[src/rtl/fifo_rd_stream.sv]
// Read-side adapter: drains a 1-cycle-latency FIFO into a valid/ready stream with
// burst framing, using a 2-entry skid buffer so the stream runs at one beat per cycle.
module fifo_rd_stream #(
   parameter int DATA_WIDTH = 64,
   parameter int BURST_LEN  = 256
) (
   input  logic                  rd_clk,
   input  logic                  global_rst_n,
   input  logic                  fifo_empty,
   output logic                  fifo_rd_en,
   input  logic [DATA_WIDTH-1:0] fifo_dout,
   output logic                  m_valid,
   input  logic                  m_ready,
   output logic [DATA_WIDTH-1:0] m_data,
   output logic                  m_last,
   output logic                  burst_done
);

   localparam int              CNT_W     = (BURST_LEN > 1) ? $clog2(BURST_LEN) : 1;
   localparam logic [CNT_W-1:0] LAST_BEAT = CNT_W'(BURST_LEN - 1);

   logic [1:0]            count;
   logic                  inflight;
   logic [DATA_WIDTH-1:0] tail;
   logic [CNT_W-1:0]      beat_cnt;
   logic                  pop;
   logic [1:0]            occ;

   assign pop     = m_valid & m_ready;
   assign occ     = count + {1'b0, inflight};
   assign m_valid = (count != 2'd0);
   assign m_last  = m_valid & (beat_cnt == LAST_BEAT);

   // Combinational through m_ready: a slot freed by this cycle's pop is reusable at once.
   assign fifo_rd_en = global_rst_n & ~fifo_empty & ((occ - {1'b0, pop}) < 2'd2);

   // NOTE: sequential state is updated with non-blocking assignments only, so every
   // branch below sees the pre-edge values of count, m_data and tail.
   always_ff @(posedge rd_clk or negedge global_rst_n) begin
      if (!global_rst_n) begin
         inflight <= 1'b0;
      end else begin
         inflight <= fifo_rd_en;
      end
   end

   // m_data is the buffer head; tail holds the second entry when count == 2.
   // NOTE: both skid entries are reset so m_data reads 0 out of reset; with only two
   // entries this costs nothing and keeps the stream output deterministic.
   always_ff @(posedge rd_clk or negedge global_rst_n) begin
      if (!global_rst_n) begin
         count  <= 2'd0;
         m_data <= '0;
         tail   <= '0;
      end else begin
         unique case ({inflight, pop})
            2'b10: begin
               if (count == 2'd0) m_data <= fifo_dout;
               else               tail   <= fifo_dout;
               count <= count + 2'd1;
            end
            2'b01: begin
               if (count == 2'd2) m_data <= tail;
               count <= count - 2'd1;
            end
            2'b11: begin
               if (count == 2'd1) begin
                  m_data <= fifo_dout;
               end else begin
                  m_data <= tail;
                  tail   <= fifo_dout;
               end
            end
            default: ;
         endcase
      end
   end

   always_ff @(posedge rd_clk or negedge global_rst_n) begin
      if (!global_rst_n) begin
         beat_cnt   <= '0;
         burst_done <= 1'b0;
      end else begin
         burst_done <= pop & m_last;
         if (pop) begin
            if (beat_cnt == LAST_BEAT) beat_cnt <= '0;
            else                       beat_cnt <= beat_cnt + 1'b1;
         end
      end
   end

endmodule

[config.mk]
export PLATFORM = asap7
export DESIGN_NAME = fifo_rd_stream
export DESIGN_NICKNAME = d
export VERILOG_FILES = /design/src/rtl/fifo_rd_stream.sv
export SDC_FILE = /design/constraint.sdc
export NUM_CORES = 1
export LEC_CHECK = 0
export BUFFER_PORTS_ARGS = -buffer_cell BUFx2_ASAP7_75t_R
export CAP_MARGIN = 20
export CORE_MARGIN = 2
export CORE_UTILIZATION = 28
export CORNER = BC
export CTS_CLUSTER_DIAMETER = 20
export DETAILED_ROUTE_END_ITERATION = 6
export PLACE_DENSITY = 0.61
export SLEW_MARGIN = 20
export SYNTH_ARGS = -nofsm -noshare
export SYNTH_HDL_FRONTEND = slang
export SYNTH_SLANG_ARGS = --single-unit
[constraint.sdc]
# times in ps, capacitances in fF
create_clock -name rd_clk -period 190 [get_ports rd_clk]
set_input_delay 38 -clock rd_clk [delete_from_list [all_inputs] [get_ports rd_clk]]
set_output_delay 38 -clock rd_clk [all_outputs]
set_load 0.5 [all_outputs]
==> flow_summary_export.csv, run 1 <==
group,metric,value,unit
outcome,status,"finished, violations left",
outcome,failed_checks,"setup timing",
floorplanning,die_h,23.24,um
floorplanning,num_rows,70,
timing,fin_crit_sh,127.8,%
grt,grt_pass1_wl,4102,um
cells_and_area,synthToLayoutAreaGrowth,39.24,%
clocking,cts_sinks,140,
critical_path,rr_worst_depth,7,
timing,relSlewSlack,59.35,%
floorplanning,dieWidth,23.24,um
timing,fmax,4117,MHz
logic_synthesis,synth_area_leader_cell,"DFFASRHQNx1",
critical_path,rr_endpoint,"beat_cnt[7]$_DFFE_PN0P_",
cells_and_area,num-nets-final,1208,
power_and_ir_drop,vdd_drop_max,9.028,mV
placement,port_buffers,135,
detailed_routing,drt_wl_total,2673,um
clocking,cts_buffer_depth,2,
detailed_routing,ant_nets,0,
job,maxCapViolCount,0,
timing,fin_crit,242.9,ps
clocking,htreeDepth,4,
cells_and_area,multi_input_area,40.05,um^2
detailed_routing,first_pass_iters,4,
logic_synthesis,syn_inst,688,
logic_synthesis,syn_avg_cell_area,0.1506,um^2
floorplanning,dieArea,539.9,um^2
detailed_routing,routed_via_density,6.325,
clocking,path_clk_slew,12,ps
timing,skew,3.881,ps
critical_path,reg2reg_setup_slack,-12,ps
clocking,clk_latency,64,ps
grt,grt_overflow,0,
timing,worst_pin_slew,130.1,ps
cells_and_area,stdcell_count,1293,
power_and_ir_drop,p_leak,0.07481,uW
cells_and_area,fillers,1833,
logic_synthesis,yosysSeqAreaShare,51.22,%
logic_synthesis,yosysUniqueCellTypes,25,
cells_and_area,num_antenna_cells,0,
logic_synthesis,syn-cell-area,103.6,um^2
grt,grt_max_degree,74,
floorplanning,io_pins,136,
critical_path,worstSetupPathType,"reg -> out",
critical_path,cp.required,152,ps
grt,grt_usage,5.969,%
clocking,cts-buffers-inserted,17,
timing,setup_ws,-52.89,ps
timing,setup_violations,42,
logic_synthesis,synthTopCellsByArea,"DFFASRHQNx1 51%, OA222x2 11%, AOI21x1 7.3%",
critical_path,end_kind,"output pin",
critical_path,critPathArrivalTime,205,ps
logic_synthesis,synth_top_cell_area_share,51.22,%
detailed_routing,avgRoutedWirePerCell,2.067,um
hold_path,min_delay_path_depth,4,
timing,worst_hold_slack,10.99,ps
logic_synthesis,ys_ff_latch,140,
hold_path,hp-start,"m_ready",
detailed_routing,drt_iter0_markers,172,
cells_and_area,ff_latch_area,53.07,um^2
hold_path,hold_class,"in -> reg",
timing,final_max_slew_viol_count,0,
clocking,cts_root_buf,"BUFx4",
cells_and_area,drive_gt1_share,46.05,%
detailed_routing,vias,8178,
critical_path,crit_path_start_kind,"flip-flop",
grt,grt_pass1_vias,7548,
floorplanning,core,362.3,um^2
power_and_ir_drop,power_density,41340,nW/um^2
critical_path,worstPathMaxFanout,3,
placement,dp.cells,1096,
clocking,cts_tree,"built",
critical_path,worstReg2RegStart,"count[1]$_DFFE_PN0P_",
logic_synthesis,yosysWarnings,1,
timing,hold_violations,0,
placement,hpwl,1808,um
detailed_routing,drt_drc_violations_left,0,
timing,rsz0062_at_grt,"true",
floorplanning,floorplan.initialDensity,28.60,%
placement,globalplace.congestion,0.5298,
hold_path,hold_end,"count[1]$_DFFE_PN0P_",
-- layer usage --
metal / vias up / global-route usage (%) / routed length [um]
M1: 3057 / - / -
M2: 4566 / 13.07 / 1007
M3: 447 / 11.95 / 1321
M4: 108 / 1.757 / 215
M5: 0 / 2.368 / 130
M6: 0 / 0 / 0
M7: - / 0 / 0
-- worst max path at each step --
| stage | cells past startpoint | slack, ps | end | startpoint |
|---|---|---|---|---|
| 5_1_grt | 6 | -65 | fifo_rd_en | count[1]$_DFFE_PN0P_ |
| 3_5_place_dp | 5 | -3 | m_data[35]$_DFFE_PN0P_ | count[0]$_DFFE_PN0P_ |
| 2_1_floorplan | 6 | 1 | beat_cnt[7]$_DFFE_PN0P_ | count[1]$_DFFE_PN0P_ |
| 6_report | 6 | -53 | fifo_rd_en | count[1]$_DFFE_PN0P_ |
| 3_3_place_gp | 5 | -2 | m_data[35]$_DFFE_PN0P_ | count[0]$_DFFE_PN0P_ |
| 4_1_cts | 6 | -59 | fifo_rd_en | count[1]$_DFFE_PN0P_ |
-- state kept, by name (all words and copies together), names as in the netlist --
register,count
tail,64
burst_done,1
count,2
beat_cnt,8
m_data,64
inflight,1
-- synth_stat cells (all sizes together) --
cell type    n
AO21        66
OA21         3
NOR3         1
OR3          3
DFFASRHQN  140
OR5          2
NOR2        67
XNOR2        2
OAI21        2
NAND2        6
BUF         56
AND2         4
AOI21       65
INV        132
AND3         1
OA222       64
XOR2         7
OR2         64
TIEHI        1
OR4          2
-- power by group --
part           internal, uW  switching, uW  leakage (uW)
registers              1940            424        0.0167
clock network           552            518       0.00427
logic                  1430           1090        0.0539
-- metrics by stage --
step,utilization [%],cell area (um^2),TNS [ps],setup WS (ps),power [uW]
finish,39.81,144.3,-310.9,-52.89,5963
detailed placement,34.43,124.7,-37.45,-3.180,4644
global placement,34.43,124.7,-8.556,-1.641,4619
floorplan,-,109.7,0,1.032,4005
CTS,38.88,140.9,-169.3,-59.36,5843
global route,39.81,144.3,-524.5,-64.76,6202
-- placed cells by master, fill, tap and decap left out, types with 3 or more instances in the layout --
cell / instances
OA222x2: 64
INVx4: 3
BUFx10: 16
AND2x2: 4
BUFx12f: 6
OR2x2: 64
TIEHIx1: 140
AOI21x1: 65
OR3x1: 3
DFFASRHQNx1: 140
BUFx6f: 30
AO21x1: 66
OA21x2: 3
NAND2x1: 4
BUFx4f: 6
XOR2x2: 7
BUFx2: 264
BUFx3: 44
INVx1: 131
INVx3: 6
NOR2x1: 65
INVx5: 3
-- worst max-delay path, cell delays in order, from the launching register on --
cell and delay (ps):
DFFASRHQNx1 48, BUFx6f 17, AO21x1 17, NAND2x1 8
AND3x1 23, NOR3x1 13, BUFx3 15
-- final cells by class --
type / instances / area share [%]
sequential: 140 / 36.79
multi-input combinational: 359 / 27.76
timing repair buffer: 350 / 20.62
tie: 140 / 4.245
inverter: 132 / 4.013
tap: 140 / 2.830
clock buffer: 17 / 2.335
clock inverter: 15 / 1.405
-- logic make-up (layout without fill, tap and decap cells) --
logic type	count (synthesis)	in the layout	share of synthesized area, %
AO/OA/AOI/OAI	200	200	24.22
XOR/XNOR	9	9	1.393
buffers and inverters	188	514	10.13
flip-flops	140	140	51.22
other	1	140	0.04222
AND/OR/NAND/NOR	150	150	12.99
-- repair_timing --
item                                   in CTS  in global routing
cloned                                      1                  7
resized for setup                          10                 25
setup endpoints to repair                  26                 66
endpoints found under the hold margin     127                  1
pin swaps                                   8                 34
hold buffers                              131                  1
setup buffers                               7                 22
Power figures use the tool's default switching activity.
==> inputs of run 2 (changes only) <==
CELL_PAD_IN_SITES_DETAIL_PLACEMENT = 0   (was default)
CELL_PAD_IN_SITES_GLOBAL_PLACEMENT = 2   (was default)
PLACE_DENSITY = 0.77   (was 0.61)
==> flow_summary_export.csv, run 2 (same netlist as run 1, synthesis figures left out) <==
group,metric,value,unit
outcome,status,"finished, violations left",
outcome,failed_checks,"setup timing",
timing,setup_violations,73,
critical_path,rr_worst_depth,8,
clocking,path_clk_slew,13,ps
cells_and_area,reg_top3,"m_data x64, tail x64, beat_cnt x8",
placement,dpl_worst_slack,-1.291,ps
grt,grt_pass1_wl,4107,um
timing,setup_ws,-51.04,ps
hold_path,hold_class,"in -> async",
timing,skew,4.564,ps
cells_and_area,finalInstanceArea,143.8,um^2
job,maxCapViolCount,0,
cells_and_area,ff_latch_area,53.07,um^2
timing,rsz0062_at_grt,"true",
critical_path,crit_path_start_kind,"flip-flop",
grt,grt_max_degree,81,
floorplanning,num_rows,70,
critical_path,critPathArrivalTime,203,ps
cells_and_area,final_common_cell,"BUFx2",
clocking,cts_buffer_depth,2,
detailed_routing,avgRoutedWirePerCell,2.145,um
clocking,cts_root_buf,"BUFx4",
clocking,cts_tree,"built",
cells_and_area,synthToLayoutAreaGrowth,38.83,%
grt,grt_usage,5.993,%
grt,grt_overflow,0,
floorplanning,io_pins,136,
detailed_routing,drt_drc_violations_left,0,
floorplanning,core,362.3,um^2
detailed_routing,routed_via_density,6.273,
timing,final_max_slew_viol_count,0,
critical_path,end_kind,"output pin",
placement,globalplace.congestion,0.5331,
cells_and_area,multi_input_area,40.20,um^2
timing,fmax,4149,MHz
cells_and_area,fin_util,39.70,%
placement,port_buffers,135,
cells_and_area,final_cell_mix,"263 x BUFx2, 140 x DFFASRHQNx1, 140 x TIEHIx1, 131 x INVx1, 66 x AO21x1",
clocking,clk_latency,64,ps
grt,grt_pass1_vias,7476,
detailed_routing,vias,8073,
timing,worst_hold_slack,9.908,ps
timing,hold_violations,0,
cells_and_area,num-nets-final,1203,
critical_path,worstPathMaxFanout,4,
floorplanning,dieArea,539.9,um^2
detailed_routing,drt_iter0_markers,189,
detailed_routing,first_pass_iters,5,
clocking,cts_sinks,140,
detailed_routing,drt_wl_total,2760,um
clocking,cts-buffers-inserted,17,
timing,fin_crit_sh,126.9,%
floorplanning,floorplan.initialDensity,28.60,%
floorplanning,die_h,23.24,um
critical_path,worstSetupPathType,"reg -> out",
critical_path,cp.required,152,ps
timing,relSlewSlack,55.47,%
cells_and_area,drive_gt1_share,45.77,%
timing,worst_pin_slew,142.5,ps
power_and_ir_drop,p_leak,0.07474,uW
placement,hpwl,1801,um
placement,dpl-instance-area,124.5,um^2
clocking,htreeDepth,4,
floorplanning,dieWidth,23.24,um
detailed_routing,ant_nets,0,
power_and_ir_drop,power_density,42500,nW/um^2
timing,fin_crit,241.0,ps
cells_and_area,num_antenna_cells,0,
power_and_ir_drop,vdd_drop_max,9.298,mV
cells_and_area,fillers,1874,
-- run 2: changes by cell type in the layout (fill, tap and decap cells not counted), moves of 2 or more --
cell and delta:
CKINVDCx6p67 -2, BUFx4f -6, BUFx3 -2, BUFx8 +5, BUFx12 +2, BUFx16f +2, INVx4 -2, BUFx6f +3
BUFx12f -5
-- run 2: where the power goes --
group	internal [uW]	switching [uW]
clock	685	469
combinational	1480	1110
sequential	1950	423
total	4110	2000
-- run 2: through the flow --
| step | setup TNS, ps | instances | power, uW |
|---|---|---|---|
| floorplan | 0 | 827 | 4005 |
| global placement | 0 | 1093 | 4635 |
| detailed placement | -1.291 | 1093 | 4654 |
| CTS | -178.0 | 1258 | 5919 |
| global route | -1480 | 1287 | 6355 |
| finish | -988.8 | 1287 | 6113 |
-- run 2: routing by layer --
layer  routed length [um]  share of wire (%)  track usage (%)
M5                     86                3.1            1.625
M6                      0                  0                0
M2                   1132                 41            13.65
M4                    229                8.3            2.240
M7                      0                  0                0
M3                   1311                 48            11.76
-- run 2: worst paths after layout --
path                                       startpoint                      end  slack [ps]
worst max-delay path             count[1]$_DFFE_PN0P_               fifo_rd_en         -51
worst min-delay path                     global_rst_n   m_data[31]$_DFFE_PN0P_          10
worst min register to register  m_data[2]$_DFFE_PN0P_    m_data[2]$_DFFE_PN0P_          39
max in group asynchronous                global_rst_n    m_data[1]$_DFFE_PN0P_         108
min in group rd_clk                        fifo_empty       inflight$_DFF_PN0_          10
worst max register to register   count[1]$_DFFE_PN0P_  beat_cnt[7]$_DFFE_PN0P_         -20
-- run 2: repair_timing --
action,CTS,global route
resized for setup,4,31
setup endpoints to repair,11,73
pin swaps,7,59
hold buffers,123,9
gates cloned,0,11
setup buffers,11,9
hold endpoints to repair,95,9
-- run 2: cell type report --
class                   count  area share, %
flip-flops and latches    140          36.90
multi-input cells         360          27.95
repair buffers            344          20.43
tie cells                 140          4.257
inverters                 132          4.024
clock buffers              23          3.153
well taps                 140          2.838
clock inverters             8         0.4562
-- run 2: worst max-delay path, cell delays in order (launching register included) --
cell         delay [ps]
DFFASRHQNx1          46
BUFx6f               17
AO21x1               17
NAND2x1               8
AND3x1               23
NOR3x1               12
BUFx3                15
==> inputs of run 3 (changes only) <==
PLACE_DENSITY = 0.75   (was 0.77)
clock period = 250 ps   (was 190 ps; I/O delays follow)
==> flow_summary_export.csv, run 3 (same netlist as run 1, synthesis figures left out) <==
group,metric,value,unit
hold_path,min_delay_path_depth,3,
hold_path,hold_end,"inflight$_DFF_PN0_",
critical_path,worstReg2RegStart,"count[1]$_DFFE_PN0P_",
power_and_ir_drop,switchingPower,1463,uW
floorplanning,die_h,23.24,um
outcome,status,"finished, violations left",
cells_and_area,fillers,1811,
critical_path,slowest_delay,48,ps
cells_and_area,final_cell_mix,"200 x BUFx2, 140 x DFFASRHQNx1, 140 x TIEHIx1, 131 x INVx1",
critical_path,cp.required,200,ps
floorplanning,core,362.3,um^2
critical_path,rr_worst_depth,7,
critical_path,end_kind,"output pin",
floorplanning,dieWidth,23.24,um
grt,grt_overflow,0,
detailed_routing,drt_iter0_markers,180,
clocking,clk_latency,65,ps
detailed_routing,avgRoutedWirePerCell,2.166,um
cells_and_area,num_antenna_cells,0,
placement,dpl_worst_slack,26.73,ps
cells_and_area,drive_gt1_share,40.10,%
detailed_routing,vias,7546,
cells_and_area,synthToLayoutAreaGrowth,28.10,%
critical_path,critPathSlowestCell,"DFFASRHQNx1",
outcome,failed_checks,"setup timing",
grt,grt_usage,5.797,%
hold_path,hp-start,"fifo_empty",
power_and_ir_drop,p_leak,0.06509,uW
clocking,htreeDepth,4,
cells_and_area,num-nets-final,1095,
floorplanning,num_rows,70,
timing,relSlewSlack,46.74,%
floorplanning,io_pins,136,
grt,grt_pass1_wl,3923,um
cells_and_area,reg_top3,"m_data x64, tail x64, beat_cnt x8",
timing,final_max_slew_viol_count,0,
critical_path,path_cells,"OR4x1, OR5x1, AOI21x1, BUFx3",
power_and_ir_drop,power_density,32590,nW/um^2
clocking,cts_buffer_depth,2,
critical_path,worst-path-buf-inv,1,
timing,fmax,3995,MHz
grt,grt_pass1_vias,6913,
critical_path,worstSetupPathType,"reg -> out",
job,maxCapViolCount,0,
grt,grt_max_degree,68,
power_and_ir_drop,p_seq_share,41.5,%
placement,port_buffers,135,
timing,hold_violations,0,
placement,hpwl,1678,um
clocking,cts_tree,"built",
detailed_routing,first_pass_iters,2,
critical_path,critPathArrivalTime,200,ps
critical_path,worstPathMaxFanout,3,
timing,worst_pin_slew,170.4,ps
timing,fin_setup_tns,-0.3387,ps
floorplanning,dieArea,539.9,um^2
power_and_ir_drop,p_comb_share,38.7,%
detailed_routing,drt_wl_total,2556,um
timing,setup_ws,-0.3387,ps
critical_path,reg2reg_setup_slack,24,ps
critical_path,crit_path_start_kind,"flip-flop",
clocking,cts_sinks,140,
placement,globalplace.congestion,0.5270,
detailed_routing,routed_via_density,6.395,
timing,fin_crit_sh,100.1,%
power_and_ir_drop,vdd_drop_max,6.730,mV
cells_and_area,final_common_cell,"BUFx2",
power_and_ir_drop,p_int,2863,uW
clocking,path_clk_slew,14,ps
critical_path,rr_endpoint,"beat_cnt[7]$_DFFE_PN0P_",
timing,skew,4.424,ps
power_and_ir_drop,sw_frac_of_total,33.82,%
detailed_routing,drt_drc_violations_left,0,
power_and_ir_drop,clockPowerShare,19.8,%
hold_path,hold_class,"in -> reg",
timing,fin_crit,250.3,ps
timing,setup_violations,1,
timing,rsz0062_at_grt,"true",
floorplanning,floorplan.initialDensity,28.60,%
detailed_routing,wl_m3,1190,um
detailed_routing,wl_m4,202,um
clocking,cts-buffers-inserted,17,
detailed_routing,drt-m2-wl,1069,um
clocking,cts_root_buf,"BUFx4",
detailed_routing,ant_nets,0,
critical_path,crit_family,"simple AND/OR/NAND/NOR gates",
run 3: changes by cell type in the layout (fill, tap and decap cells not counted), sizes merged:
cell and change:
BUF -109, INV +3, NOR2 -1
run 3: area by class of cell:
| type | count | area [um^2] | area share, % |
|---|---|---|---|
| Sequential cell | 140 | 53.07 | 39.99 |
| Timing Repair Buffer | 237 | 18.59 | 14.01 |
| Tie cell | 140 | 6.124 | 4.614 |
| Clock buffer | 21 | 4.082 | 3.076 |
| Inverter | 132 | 5.788 | 4.361 |
| Multi-Input combinational cell | 359 | 39.99 | 30.13 |
| Tap cell | 140 | 4.082 | 3.076 |
| Clock inverter | 11 | 0.9914 | 0.7470 |
run 3: power by group through the flow:
stage               Sequential, uW  Combinational, uW  Clock (uW)
floorplan                     1780               1260           0
global placement              1840               1610           0
detailed placement            1840               1610           0
CTS                           1800               1700         876
global route                  1830               1780         904
finish                        1800               1670         857
run 3: worst max-delay path by stage:
| stage | slack (ps) | startpoint | cells past startpoint | endpoint |
|---|---|---|---|---|
| after detailed placement | 27 | m_ready | 7 | m_data[35]$_DFFE_PN0P_ |
| after floorplan | 50 | m_ready | 8 | m_data[10]$_DFFE_PN0P_ |
| after CTS | -4 | beat_cnt[6]$_DFFE_PN0P_ | 4 | m_last |
| final | -0.3 | beat_cnt[6]$_DFFE_PN0P_ | 4 | m_last |
| after global placement | 27 | count[1]$_DFFE_PN0P_ | 5 | beat_cnt[7]$_DFFE_PN0P_ |
| after global routing | -10 | beat_cnt[6]$_DFFE_PN0P_ | 4 | m_last |
run 3: per-stage QoR:
step / hold WS (ps) / cells / total power, uW / utilization [%] / cell area, um^2
3_5_place_dp: 39.54 / 1069 / 3453 / 33.59 / 121.7
2_1_floorplan: 33.10 / 827 / 3044 / - / 109.7
4_1_cts: 0.05680 / 1177 / 4371 / 36.56 / 132.5
6_report: 7.756 / 1180 / 4326 / 36.63 / 132.7
5_1_grt: 3.970 / 1180 / 4513 / 36.63 / 132.7
3_3_place_gp: 39.22 / 1069 / 3442 / 33.59 / 121.7
run 3: timing repair:
action | in CTS | in global routing
resized for setup | 1 | 1
pin swaps | 2 | 3
setup endpoints to repair | 2 | 2
setup buffers | 10 | 2
hold endpoints to repair | 80 | 1
hold buffers | 66 | 1
run 3: metal layers:
| metal | global-route usage (%) | up-vias | part of all wire [%] |
|---|---|---|---|
| M4 | 1.966 | 88 | 7.9 |
| M7 | 0 | - | 0 |
| M6 | 0 | 0 | 0 |
| M5 | 1.811 | 0 | 3.6 |
| M3 | 11.04 | 380 | 47 |
| M1 | - | 2831 | - |
| M2 | 13.58 | 4247 | 42 |
run 3: worst min-delay path: stages:
cell	delay [ps]
BUFx2	10
BUFx2	12
NOR3x1	12
